===== config.mk =====
export PLATFORM = ihp-sg13g2
export DESIGN_NAME = serial_add_ctrl
export DESIGN_NICKNAME = d
export VERILOG_FILES = /design/src/rtl/serial_add_ctrl.sv
export SDC_FILE = /design/constraint.sdc
export NUM_CORES = 1
export LEC_CHECK = 0
export BUFFER_PORTS_ARGS = -buffer_cell sg13g2_buf_2
export CAP_MARGIN = 25
export CORE_UTILIZATION = 50
export CTS_BUF_LIST = sg13g2_buf_4 sg13g2_buf_8
export DETAILED_ROUTE_END_ITERATION = 12
export HOLD_SLACK_MARGIN = 0.08
export PLACE_DENSITY_LB_ADDON = 0.3
export SYNTH_ARGS = -nofsm -noshare
export SYNTH_HDL_FRONTEND = slang
export SYNTH_SLANG_ARGS = --single-unit

===== constraint.sdc =====
create_clock -name clock -period 1.45 [get_ports clock]
set_clock_uncertainty 0.1 [all_clocks]
set_input_delay 0.145 -clock clock [delete_from_list [all_inputs] [get_ports clock]]
set_output_delay 0.145 -clock clock [all_outputs]
set_load 0.02 [all_outputs]

===== src/rtl/serial_add_ctrl.sv =====
// serial_add_ctrl: bit-serial adder controller.
// One 1-bit full_adder is stepped over WIDTH cycles, LSB first, to add two
// WIDTH-bit operands plus an initial carry. The result and final carry are
// registered and held until the next operation completes.
//
// Handshake: start is a request that is taken only on a clock edge where the
// controller is idle (busy=0 and done=0). The operands are captured on that
// same edge. busy stays high until the result lands. done is a one-cycle
// pulse that marks the cycle in which sum_out/c_out first show the new
// result. There is no back-pressure: the result is simply held.

// 1-bit full adder, purely combinational.
module full_adder (
  input  logic a,
  input  logic b,
  input  logic c_in,
  output logic sum,
  output logic c_out
);
  assign sum   = a ^ b ^ c_in;
  assign c_out = (a & b) | (c_in & (a ^ b));
endmodule

module serial_add_ctrl #(
  parameter int WIDTH = 8,
  parameter int CW    = 6
) (
  input  logic             clock,
  input  logic             reset_n,
  input  logic             start,
  input  logic [WIDTH-1:0] a_in,
  input  logic [WIDTH-1:0] b_in,
  input  logic             c_in_init,
  output logic             busy,
  output logic             done,
  output logic [WIDTH-1:0] sum_out,
  output logic             c_out,
  output logic [1:0]       dbg_state
);

  typedef enum logic [1:0] {
    ST_IDLE = 2'd0,
    ST_RUN  = 2'd1,
    ST_DONE = 2'd2
  } state_t;

  state_t           r_state;
  logic [WIDTH-1:0] r_a_sr;
  logic [WIDTH-1:0] r_b_sr;
  logic [WIDTH-1:0] r_s_sr;
  logic             r_carry;
  logic [CW-1:0]    r_count;
  logic             r_busy;
  logic             r_done;
  logic [WIDTH-1:0] r_sum_out;
  logic             r_c_out;

  logic             w_fa_sum;
  logic             w_fa_c;
  logic [WIDTH-1:0] w_s_next;
  logic             w_last_bit;

  // The single adder cell sees the current LSBs and the running carry.
  full_adder u_fa (
    .a     (r_a_sr[0]),
    .b     (r_b_sr[0]),
    .c_in  (r_carry),
    .sum   (w_fa_sum),
    .c_out (w_fa_c)
  );

  // New sum bit enters at the MSB and everything shifts right. Written as a
  // shift/or so that WIDTH=1 needs no special-cased slice.
  assign w_s_next   = (r_s_sr >> 1) | (WIDTH'(w_fa_sum) << (WIDTH - 1));
  assign w_last_bit = (r_count == CW'(WIDTH - 1));

  // Controller FSM with the datapath shift registers and registered outputs.
  always_ff @(posedge clock) begin
    if (!reset_n) begin
      r_state   <= ST_IDLE;
      r_a_sr    <= '0;
      r_b_sr    <= '0;
      r_s_sr    <= '0;
      r_carry   <= 1'b0;
      r_count   <= '0;
      r_busy    <= 1'b0;
      r_done    <= 1'b0;
      r_sum_out <= '0;
      r_c_out   <= 1'b0;
    end else begin
      r_done <= 1'b0;
      case (r_state)
        ST_IDLE: begin
          if (start) begin
            r_a_sr  <= a_in;
            r_b_sr  <= b_in;
            r_carry <= c_in_init;
            r_count <= '0;
            r_busy  <= 1'b1;
            r_state <= ST_RUN;
          end
        end
        ST_RUN: begin
          r_s_sr  <= w_s_next;
          r_carry <= w_fa_c;
          r_a_sr  <= r_a_sr >> 1;
          r_b_sr  <= r_b_sr >> 1;
          r_count <= r_count + CW'(1);
          if (w_last_bit) begin
            // Publish the full result in one step so the outputs never
            // show a partially shifted value.
            r_sum_out <= w_s_next;
            r_c_out   <= w_fa_c;
            r_busy    <= 1'b0;
            r_done    <= 1'b1;
            r_state   <= ST_DONE;
          end
        end
        ST_DONE: begin
          // start is deliberately ignored here; the next accept is in IDLE.
          r_state <= ST_IDLE;
        end
        default: begin
          r_state <= ST_IDLE;
        end
      endcase
    end
  end

  assign busy      = r_busy;
  assign done      = r_done;
  assign sum_out   = r_sum_out;
  assign c_out     = r_c_out;
  assign dbg_state = r_state;

endmodule


* Word-level counts from Yosys, hierarchy flattened
Cells that the tools add are included.
** Word-level totals
- Output and inout port bits :: 13
- Input port bits :: 20
- Register bits after elaboration :: 44
** Cells by class
- Add/sub/neg operators :: 1
- Reductions and logical operators :: 7
- Bitwise gates (word level) :: 6
- Equal/unequal tests :: 4
- Multiplexer cells :: 15
** Operator list (number)
- $pmux 8 s2 :: 2
- $mux 8 :: 2
- $pmux 6 s2 :: 1
- $or 7x8->8 :: 1
- $reduce_and 2->1 :: 4
- $add 6x1->6 const B :: 1
- $eq 6x3->1 const B :: 1
- $mux 6 :: 1
- $mux 1 :: 4
- $mux 2 :: 2
- $ne 2x2->1 const B :: 2
- $pmux 1 s2 :: 2
- $pmux 2 s2 :: 1
- $reduce_and 3->1 :: 1
- $and 1x1->1 :: 2
- $eq 2x1->1 const B :: 1
- $logic_not 2->1 :: 1
- $reduce_bool 2->1 :: 1
- $xor 1x1->1 :: 2
- $or 1x1->1 :: 1

* Depth between registers and ports, before layout
Gate-level depths: netlist (run 1).
- Depth after elaboration :: 4
- Gate-level depth with buffers :: 7
- Mapped depth without buffers :: 4

* Hierarchy
A second synthesis (run 1) with hierarchy kept.
** Second synthesis, totals
- Cell total of the unflattened synthesis :: 221
- Area, all modules :: 3679.4 um^2
** Modules (own cells, without submodules)
- serial_add_ctrl :: cells an instance 216, instances 1, area each 3626.8 um^2
- full_adder :: cells an instance 5, instances 1, area each 52.6 um^2

* Worst setup path after synthesis (run 1)
Ideal clock, no wire load.
- Path kind :: register to register
- Start :: reg r_state[0], in the netlist dbg_state[0]
- End :: reg r_sum_out[0], in the netlist sum_out[0]
- Buffers on the path :: 1
- Data required time :: 1.233 ns
- Data arrival time :: 1.003 ns
- Cell stages (with the launch flop) :: 6
- Library setup time :: 0.117 ns
- Period minus slack after synthesis :: 1.220 ns
- Slack :: 0.230 ns
- Cells stage by stage :: dfrbpq_1 nor2b_2 nand3_1 buf_4 mux2_1 and2_1
** On the way
- Word-level cells in the longest chain between the ends :: 2
** RTL lines
- start, declared :: RTL line 47 : state_t r_state;
- start signal, assigned :: RTL line 80 : r_state <= ST_IDLE;
- start signal, assigned :: RTL line 100 : r_state <= ST_RUN;
- start signal, assigned :: RTL line 116 : r_state <= ST_DONE;
- $eq 2x1->1 :: RTL line 92 : case (r_state)
- $reduce_and 2->1 (no source line)
- end signal, assigned :: RTL line 112 : r_sum_out <= w_s_next;
- end, declared :: RTL line 55 : logic [WIDTH-1:0] r_sum_out;
No other way between the ends.
A chain may end at the register's enable or synchronous reset.

* Worst setup path in the final report (run 1)
- Start :: reg r_state[0], in the netlist dbg_state[0]
- End :: reg r_sum_out[5], in the netlist sum_out[5]
Same word-level chain as after synthesis.

==> metrics, run 1 <==
overall die height=122 µm; Final min period=~1.3 ns; io pins=33; Register-to-Register Setup Slack=0.19 ns; CP Data Arrival Time=1.27 ns; hold_ws=0.105 ns; worst-case reg-to-reg path depth=5; Net Sw Frac=16.0%; # H-tree levels=3; RD Place Congestion=0.476; initial core utilization=a little over half; total of warnings raised by yosys=1; net switching component of the power=0.378 mW; number of search-and-repair iterations in the first detailed-routing pass=4; Post-Layout Cell Count=310; Post-Place Cell Area=4430 µm²; Crit path max-delay family=simple AND/OR/NAND/NOR gates; Synth Instances=211; pins over their fanout limit=0; Worst Slack Setup Final=0.186 ns; Hold Violations, Final=0; total count of max-transition violations in the final report=0; overall routed net length=6030 µm; Routed WL per cell=19.5 µm; Achievable Freq=791 MHz; origin of the critical flop-to-flop path=dbg_state[0]; worst path cell trace=nor2b_2 > nand3_1 > buf_2 > mux2_1 > and2_1; ratio of routed vias to standard cells=around 5.2; port buffer count=32; total die area=14900 µm²; number of cells traversed by the worst hold path=4; synth top area cells=sg13g2_dfrbpq_1 56%, sg13g2_mux2_1 12%, sg13g2_a21oi_1 6.5%; Max VDD drop=3.35 mV; Setup Crit Path Kind=flop to flop; final global-route overflow total=0; Internal=1.98 mW; most instantiated library cell after synthesis=sg13g2_dfrbpq_1; antenna-violating nets left=0; ratio of total power to cell area=507 nW/µm²; tapcell count=0; overall track demand over capacity in global routing=roughly 6%; Hold Path Sink=r_b_sr[5]; Critical Path RT=1.46 ns; maximum buffer depth of the clock tree=2; Seq cells post-synth=43; slew at the pin closest to its max-slew limit=0.326 ns; CTS buffer count=9; unrepaired setup endpoints after global routing=false; Layout Area Growth over Synthesis=23.0%; design area=4650 µm²; Reg-to-Reg End=sum_out[5]; DRC viols=0; wire length of the first global-routing pass=a little under 10000 µm; root buffer cell=sg13g2_buf_4; maximum fanout count along the critical path=8; # diodes=0; Critical Path Start Type=flop; fraction of power consumed by combinational cells=7.8%; most used flip-flop cell after synthesis=sg13g2_dfrbpq_1; cell total after placement=292; clock latency on the worst-skew pair=roughly 0.23 ns; total negative slack=0 ns; area of the placeable core=7190 µm²; area share of the leading cell type in the synthesized netlist=55.7%; sink count of the clock tree=between 40 and 50; total of cells resized after clock tree synthesis=0; sequential area share after synthesis=55.7%; nature of the critical path endpoint=flop; detailed-placement wirelength estimate=around 4800 µm; dominant cell type by area after synthesis=sg13g2_dfrbpq_1; run status=finished clean; width of the die=between 100 and 150 µm; reported max-cap violation count=0; slowest CP cell=sg13g2_dfrbpq_1; fraction of final layout cells with drive strength greater than 1=15.8%; Synth Area per Inst=17.9 µm²; most frequent cells after synthesis=43 x sg13g2_dfrbpq_1, 31 x sg13g2_nand2_1, 27 x sg13g2_a21oi_1, 24 x sg13g2_mux2_1, 17 x sg13g2_nor2_1; pre-CTS setup slack=about 0.20 ns; clock slew seen by the registers of the worst setup and hold paths=approximately 0.04 ns; cell area after synthesis=3780 µm²; standard-cell row count=22; maximum number of pins on one net before global-route repair=9; number of antenna violations at the first check in global routing=0; maximum single-stage delay on the critical path=about 0.26 ns; via count=roughly 1600; worst min-delay path category=input pin to flop; number of DRC violations after detailed-routing iteration 0=58; leakage power figure=181 nW; final setup violation count=0; worst-case headroom to the max-slew limit=between 80% and 90%; vias in the first global route=1655; share of power burned in the clock network=a little over a fifth; TritonCTS clock tree=done; worst min-delay path startpoint=b_in[5]; number of distinct library cell variants in the gate-level netlist after synthesis=24; Bufs and invs on worst path=1; period utilization=87.2%; final-stage net count=327; share of total power in sequential cells=70.9%
metrics by stage:
step / util (%) / power, mW
floorplan: - / 1.81
global placement: 61.6 / 1.86
detailed placement: 61.6 / 1.87
CTS: 64.7 / 2.37
global route: 64.7 / 2.44
finish: 64.7 / 2.36
sequential cells by signal, summed over array words and instances (netlist names):
name,cells
busy,1
c_out,1
dbg_state,2
done,1
r_a_sr,8
r_b_sr,8
r_carry,1
r_count,6
r_s_sr,7
sum_out,8
logic make-up after synthesis:
group           share of synthesized area (%)
compound gates                           8.53
xor+xnor                                 1.15
buf+inv                                  3.36
flops                                    55.7
mux                                      11.5
other cells                             0.192
simple gates                             19.6
worst register-to-register path, stage delays in order (launching register included):
cell             delay (ns)
sg13g2_dfrbpq_1        0.26
sg13g2_nor2b_2         0.15
sg13g2_nand3_1         0.21
sg13g2_buf_2           0.19
sg13g2_mux2_1          0.15
sg13g2_and2_1          0.08
timing repair:
action                     4_1_cts  5_1_grt
hold buffers                     4        0
setup endpoints to repair        0        0
setup buffers                    0        0
hold endpoints to repair         6        0
metal layers:
layer,vias to the layer above,part of all wire (%),GRT usage (%),wire [µm]
Metal1,897,-,-,-
Metal2,697,58,15.4,3500
Metal3,8,42,9.14,2510
Metal4,0,0.36,0,22
Metal5,-,0,0,0
cell type report:
| class | count | area [µm²] |
|---|---|---|
| clock buffer | 9 | 131 |
| tie | 43 | 312 |
| sequential | 43 | 2110 |
| fill | 373 | 2530 |
| inverter | 5 | 27.2 |
| clock inverter | 5 | 27.2 |
| multi-input combinational | 150 | 1540 |
| timing repair buffer | 55 | 506 |
power groups by stage:
| stage | clock [mW] | sequential [mW] | combinational (mW) |
|---|---|---|---|
| finish | 0.503 | 1.67 | 0.184 |
| global route | 0.569 | 1.67 | 0.204 |
| CTS | 0.519 | 1.67 | 0.183 |
| detailed placement | 0 | 1.69 | 0.175 |
| global placement | 0 | 1.69 | 0.172 |
| floorplan | 0 | 1.69 | 0.122 |
worst max path at each step:
| stage | from | to | depth (start not counted) |
|---|---|---|---|
| after floorplan | dbg_state[0] | sum_out[0] | 5 |
| after global placement | dbg_state[1] | r_a_sr[3] | 5 |
| after detailed placement | dbg_state[0] | sum_out[5] | 5 |
| after CTS | dbg_state[0] | sum_out[5] | 5 |
| after global routing | r_count[3] | sum_out[6] | 5 |
| final | dbg_state[0] | sum_out[5] | 5 |
placed cells by master, fill, tap and decap left out:
| cell type | Yosys | layout |
|---|---|---|
| sg13g2_xor2_1 | 1 | 1 |
| sg13g2_nand3_1 | 2 | 2 |
| sg13g2_nor2b_2 | 1 | 1 |
| sg13g2_or2_1 | 2 | 2 |
| sg13g2_buf_4 | 1 | 9 |
| sg13g2_nand4_1 | 1 | 1 |
| sg13g2_tiehi | 1 | 43 |
| sg13g2_xnor2_1 | 2 | 2 |
| sg13g2_nand2_1 | 31 | 31 |
| sg13g2_buf_1 | 8 | 12 |
| sg13g2_buf_2 | 3 | 39 |
| sg13g2_a221oi_1 | 1 | 1 |
| sg13g2_dlygate4sd3_1 | 0 | 4 |
| sg13g2_o21ai_1 | 1 | 1 |
| sg13g2_nor3_1 | 6 | 6 |
| sg13g2_a21oi_1 | 27 | 27 |
| sg13g2_inv_1 | 5 | 10 |
| sg13g2_nor4_1 | 2 | 2 |
| sg13g2_nor2_1 | 17 | 17 |
| sg13g2_and3_1 | 3 | 3 |
| sg13g2_mux2_1 | 24 | 24 |
| sg13g2_nand2b_1 | 16 | 16 |
| sg13g2_a22oi_1 | 5 | 5 |
| sg13g2_dfrbpq_1 | 43 | 43 |
| sg13g2_and2_1 | 8 | 8 |
Note: power is estimated with default switching activity, not from simulation.
==> inputs of run 2 (changes only) <==
--- a/config.mk
+++ b/config.mk
@@ -7,6 +7,7 @@
 export LEC_CHECK = 0
 export BUFFER_PORTS_ARGS = -buffer_cell sg13g2_buf_2
 export CAP_MARGIN = 25
+export CORE_MARGIN = 35
 export CORE_UTILIZATION = 50
 export CTS_BUF_LIST = sg13g2_buf_4 sg13g2_buf_8
 export DETAILED_ROUTE_END_ITERATION = 12
==> metrics, run 2 (synthesis gave the netlist of run 1 again) <==
# H-tree levels=3 (unchanged); tapcell count=0 (unchanged); CTS buffer count=9 (unchanged); width of the die=157 µm (+29%); Setup Crit Path Kind=flop to flop; initial core utilization=52.4% (-0.29 points); area of the placeable core=7220 µm² (+0.56%); overall track demand over capacity in global routing=3.84% (-2.1 points); reported max-cap violation count=0 (unchanged); Filler Cells Inserted=384 (+2.9%); maximum single-stage delay on the critical path=0.25 ns (about the same); Max VDD drop=6.08 mV (+82%); Final min period=1.26 ns (-0.00661 ns); number of DRC violations after detailed-routing iteration 0=104 (+79%); Bufs and invs on worst path=1 (unchanged); clock latency on the worst-skew pair=0.23 ns (about the same); unrepaired setup endpoints after global routing=false; maximum buffer depth of the clock tree=2 (unchanged); ratio of total power to cell area=507 nW/µm² (about the same); final global-route overflow total=0 (unchanged); via count=1601 (-0.062%); number of cells traversed by the worst hold path=4 (unchanged); Routed WL per cell=21.3 µm (+9.5%); Achievable Freq=795 MHz (+0.53%); io pins=33 (unchanged); Worst Slack Setup Final=0.192 ns (+0.00661 ns); worst-case headroom to the max-slew limit=91.4% (+4.3 points); leakage power figure=177 nW (-2.3%); Layout Area Growth over Synthesis=22.8%; worst min-delay path category=input pin to flop; total count of max-transition violations in the final report=0 (unchanged); pre-CTS setup slack=0.205 ns (+0.00237 ns); overall die height=157 µm (+29%); overall routed net length=6610 µm (+9.5%); total negative slack=0 ns (unchanged); pins over their fanout limit=0 (unchanged); maximum number of pins on one net before global-route repair=9 (unchanged); fraction of final layout cells with drive strength greater than 1=13.9% (-1.9 points); Sequential cell area=2110 µm² (unchanged); detailed-placement wirelength estimate=5250 µm (+11%); final-stage net count=327 (unchanged); RD Place Congestion=0.486 (+2.0%); port buffer count=32 (unchanged); worst-case reg-to-reg path depth=5 (unchanged); slowest CP cell=sg13g2_dfrbpq_1; period utilization=86.7% (-0.46 points); maximum fanout count along the critical path=8 (unchanged); sink count of the clock tree=43 (unchanged); combined area of the multi-input logic cells=1540 µm² (unchanged); slew at the pin closest to its max-slew limit=0.217 ns (-0.109 ns); Critical Path RT=1.44 ns (-0.02 ns); final setup violation count=0 (unchanged); number of antenna violations at the first check in global routing=0 (unchanged); clock slew seen by the registers of the worst setup and hold paths=0.04 ns (about the same); top library cells by usage in the layout, fill and taps aside=43 x sg13g2_dfrbpq_1, 43 x sg13g2_tiehi, 32 x sg13g2_buf_2; hold_ws=0.107 ns (+0.00218 ns); CP Data Arrival Time=1.25 ns (-0.02 ns); end-of-flow core utilization=64.3% (-0.43 points); Hold Violations, Final=0 (unchanged); TritonCTS clock tree=done; antenna-violating nets left=0 (unchanged); design area=4650 µm² (-0.12%); vias in the first global route=1710 (+3.3%); nature of the critical path endpoint=flop; wire length of the first global-routing pass=10500 µm (+8.2%); run status=finished clean; ratio of routed vias to standard cells=5.16 (about the same); Post-Place Cell Area=4420 µm² (-0.12%); total die area=24600 µm² (+66%); post-CTS setup repair buffer count=0 (unchanged); DRC viols=0 (unchanged); root buffer cell=sg13g2_buf_4; Critical Path Start Type=flop; cell repeated most along the worst path=sg13g2_nand2b_1; worst path cell trace=nand2b_1 > buf_1 > mux2_1 > nand2b_1 > a21oi_1; number of search-and-repair iterations in the first detailed-routing pass=4 (unchanged); standard-cell row count=22 (unchanged); Crit path max-delay family=simple AND/OR/NAND/NOR gates; # diodes=0 (unchanged); total stage count of the critical path=5 (unchanged)
[run 2: cell count changes in the layout (fill, tap and decap cells not counted)]
cell | previous run | this run
sg13g2_buf_4 | 9 | 10
sg13g2_buf_1 | 12 | 18
sg13g2_buf_2 | 39 | 32
[run 2: worst paths after layout]
| path | endpoint | slack, ns | from |
|---|---|---|---|
| hold reg to reg | r_b_sr[4] | 0.20 | r_b_sr[4] |
| hold / removal | r_b_sr[3] | 0.11 | b_in[3] |
| setup reg to reg | r_a_sr[4] | 0.19 | dbg_state[1] |
| setup / recovery | r_a_sr[4] | 0.19 | dbg_state[1] |
[run 2: report_power, final]
group | internal [mW] | switching (mW)
sequential | 1.65 | 0.0180
clock | 0.238 | 0.266
combinational | 0.0879 | 0.0920
[run 2: cell type report]
cell class              count  share of cell area, %
tie cells                  43                   6.72
repair buffers             55                   10.8
clock inverters             5                  0.586
multi-input cells         150                   33.2
clock buffers               9                   2.81
flip-flops and latches     43                   45.3
inverters                   5                  0.586
[run 2: metrics by stage]
| step | total power, mW | std cells |
|---|---|---|
| after floorplan | 1.81 | 253 |
| after global placement | 1.86 | 292 |
| after detailed placement | 1.86 | 292 |
| after CTS | 2.37 | 310 |
| after global routing | 2.43 | 310 |
| final | 2.35 | 310 |
[run 2: repair_timing]
action	4_1_cts	5_1_grt
gates resized for setup	0	0
endpoints found under the hold margin	5	0
hold buffers	4	0
[run 2: layer usage]
metal / up-vias / global-route usage, % / routed length, µm
Metal5: - / 0 / 0
Metal4: 0 / 0 / 125
Metal3: 26 / 5.63 / 2580
Metal2: 678 / 10.2 / 3900
Metal1: 897 / - / -
[run 2: worst register-to-register path, stage delays in order (launching register included)]
cell	delay, ns
sg13g2_dfrbpq_1	0.25
sg13g2_nand2b_1	0.23
sg13g2_buf_1	0.22
sg13g2_mux2_1	0.17
sg13g2_nand2b_1	0.07
sg13g2_a21oi_1	0.09
==> inputs of run 3 (changes only) <==
--- a/config.mk
+++ b/config.mk
@@ -10,9 +10,11 @@
 export CORE_MARGIN = 35
 export CORE_UTILIZATION = 50
 export CTS_BUF_LIST = sg13g2_buf_4 sg13g2_buf_8
+export CTS_CLUSTER_DIAMETER = 100
 export DETAILED_ROUTE_END_ITERATION = 12
 export HOLD_SLACK_MARGIN = 0.08
 export PLACE_DENSITY_LB_ADDON = 0.3
+export REMOVE_ABC_BUFFERS = 1
 export SYNTH_ARGS = -nofsm -noshare
 export SYNTH_HDL_FRONTEND = slang
 export SYNTH_SLANG_ARGS = --single-unit
==> metrics, run 3 (synthesis gave the netlist of run 1 again) <==
run status=finished clean; # diodes=0 (unchanged); total negative slack=0 ns (unchanged); unrepaired setup endpoints after global routing=false; Hold Path Sink=r_b_sr[0]; worst min-delay path category=input pin to flop; # H-tree levels=3 (unchanged); WL Metal2=3810 µm (-2.3%); RD Place Congestion=0.491 (+1.0%); final global-route overflow total=0 (unchanged); Critical Path RT=1.46 ns (+0.02 ns); tapcell count=0 (unchanged); number of antenna violations at the first check in global routing=0 (unchanged); number of search-and-repair iterations in the first detailed-routing pass=4 (unchanged); io pins=33 (unchanged); standard-cell row count=22 (unchanged); nature of the critical path endpoint=flop; worst min-delay path startpoint=b_in[0]; vias in the first global route=1639 (-4.2%); worst-case headroom to the max-slew limit=91.8% (+0.45 points); Final min period=1.24 ns (-0.0160 ns); slew at the pin closest to its max-slew limit=0.206 ns (-0.0113 ns); overall die height=157 µm (unchanged); Achievable Freq=805 MHz (+1.3%); wire length of the first global-routing pass=10200 µm (-3.0%); pins over their fanout limit=0 (unchanged); Max VDD drop=3.02 mV (-50%); worst-case reg-to-reg path depth=5 (unchanged); Layout Area Growth over Synthesis=22.9% (about the same); wire length on Metal3=2550 µm (-1.1%); maximum fanout count along the critical path=5 (-3); fraction of final layout cells with drive strength greater than 1=14.5% (+0.65 points); slowest CP cell=sg13g2_nand3_1; ratio of routed vias to standard cells=4.97 (-3.7%); maximum buffer depth of the clock tree=2 (unchanged); Critical Path Start Type=flop; Bufs and invs on worst path=1 (unchanged); Hold Violations, Final=0 (unchanged); maximum number of pins on one net before global-route repair=9 (unchanged); antenna-violating nets left=0 (unchanged); total count of max-transition violations in the final report=0 (unchanged); area of the placeable core=7220 µm² (unchanged); clock latency on the worst-skew pair=0.23 ns (about the same); via count=1541 (-3.7%); initial core utilization=52.4% (unchanged); final-stage net count=327 (unchanged); top library cells by usage in the layout, fill and taps aside=43 x sg13g2_dfrbpq_1, 43 x sg13g2_tiehi, 34 x sg13g2_buf_2; number of DRC violations after detailed-routing iteration 0=79 (-24%); root buffer cell=sg13g2_buf_4; Crit path max-delay family=simple AND/OR/NAND/NOR gates; final setup violation count=0 (unchanged); DRC viols=0 (unchanged); Reg-to-Reg End=sum_out[4]; reported max-cap violation count=0 (unchanged); Register-to-Register Setup Slack=0.21 ns (+0.02 ns); total of cells resized after clock tree synthesis=0 (unchanged); Metal4 WL=66 µm (-47%); Routed WL per cell=20.7 µm (-2.7%); ratio of total power to cell area=505 nW/µm² (-0.38%); TritonCTS clock tree=done; origin of the critical flop-to-flop path=r_count[3]; number of cells traversed by the worst hold path=4 (unchanged); detailed-placement wirelength estimate=5060 µm (-3.5%); total die area=24600 µm² (unchanged); maximum single-stage delay on the critical path=0.22 ns (-0.03 ns); CTS buffer count=9 (unchanged); Post-Layout Cell Count=310 (unchanged); overall routed net length=6430 µm (-2.7%); leakage power figure=181 nW (+2.6%); worst path cell trace=nor3_1 > nand3_1 > buf_1 > mux2_1 > and2_1; total stage count of the critical path=5 (unchanged); clock slew seen by the registers of the worst setup and hold paths=0.05 ns (about the same); width of the die=157 µm (unchanged); post-CTS setup repair buffer count=0 (unchanged); CP Data Arrival Time=1.25 ns (about the same); CTS Hold Bufs=4 (unchanged); cell total after placement=292 (unchanged); end-of-flow core utilization=64.4% (about the same); Setup Crit Path Kind=flop to flop; port buffer count=32 (unchanged); overall track demand over capacity in global routing=3.77% (-0.069 points); sink count of the clock tree=43 (unchanged); period utilization=85.6% (-1.1 points)
-- run 3: power breakdown --
| part | switching [mW] | internal (mW) | total, mW |
|---|---|---|---|
| Sequential | 0.0187 | 1.65 | 1.67 |
| Clock | 0.256 | 0.238 | 0.494 |
| Combinational | 0.0922 | 0.0902 | 0.182 |
-- run 3: tightest hold or removal path: stages --
cell             delay (ns)
sg13g2_buf_2           0.06
sg13g2_mux2_1          0.11
sg13g2_nand2b_1        0.04
sg13g2_a21oi_1         0.05
-- run 3: worst max path at each step --
stage	slack [ns]	to	start
after CTS	0.19	sum_out[4]	r_count[3]
after detailed placement	0.21	sum_out[4]	r_count[3]
after global placement	0.25	r_b_sr[3]	dbg_state[0]
after global routing	0.11	sum_out[4]	r_count[3]
after floorplan	0.03	r_count[5]	dbg_state[0]
final	0.21	sum_out[4]	r_count[3]
-- run 3: cell type report --
cell class | instances | area [µm²]
Multi-Input combinational cell | 150 | 1540
Timing Repair Buffer | 55 | 504
Clock buffer | 9 | 131
Inverter | 5 | 27.2
Tie cell | 43 | 312
Fill cell | 373 | 2570
Clock inverter | 5 | 27.2
Sequential cell | 43 | 2110
-- run 3: routing by layer --
layer / track usage [%] / share of wire [%]
Metal2: 10.0 / 59
Metal3: 5.54 / 40
Metal5: 0 / 0
Metal4: 0 / 1.0
-- run 3: stage by stage --
| step | total power [mW] | hold WS [ns] | cell area, µm² | setup slack (ns) |
|---|---|---|---|---|
| 3_5_place_dp | 1.87 | 0.188 | 4430 | 0.209 |
| 5_1_grt | 2.44 | 0.0892 | 4650 | 0.105 |
| 6_report | 2.35 | 0.104 | 4650 | 0.208 |
| 3_3_place_gp | 1.86 | 0.183 | 4430 | 0.247 |
| 2_1_floorplan | 1.80 | 0.132 | 3990 | 0.0255 |
| 4_1_cts | 2.37 | 0.0908 | 4650 | 0.190 |
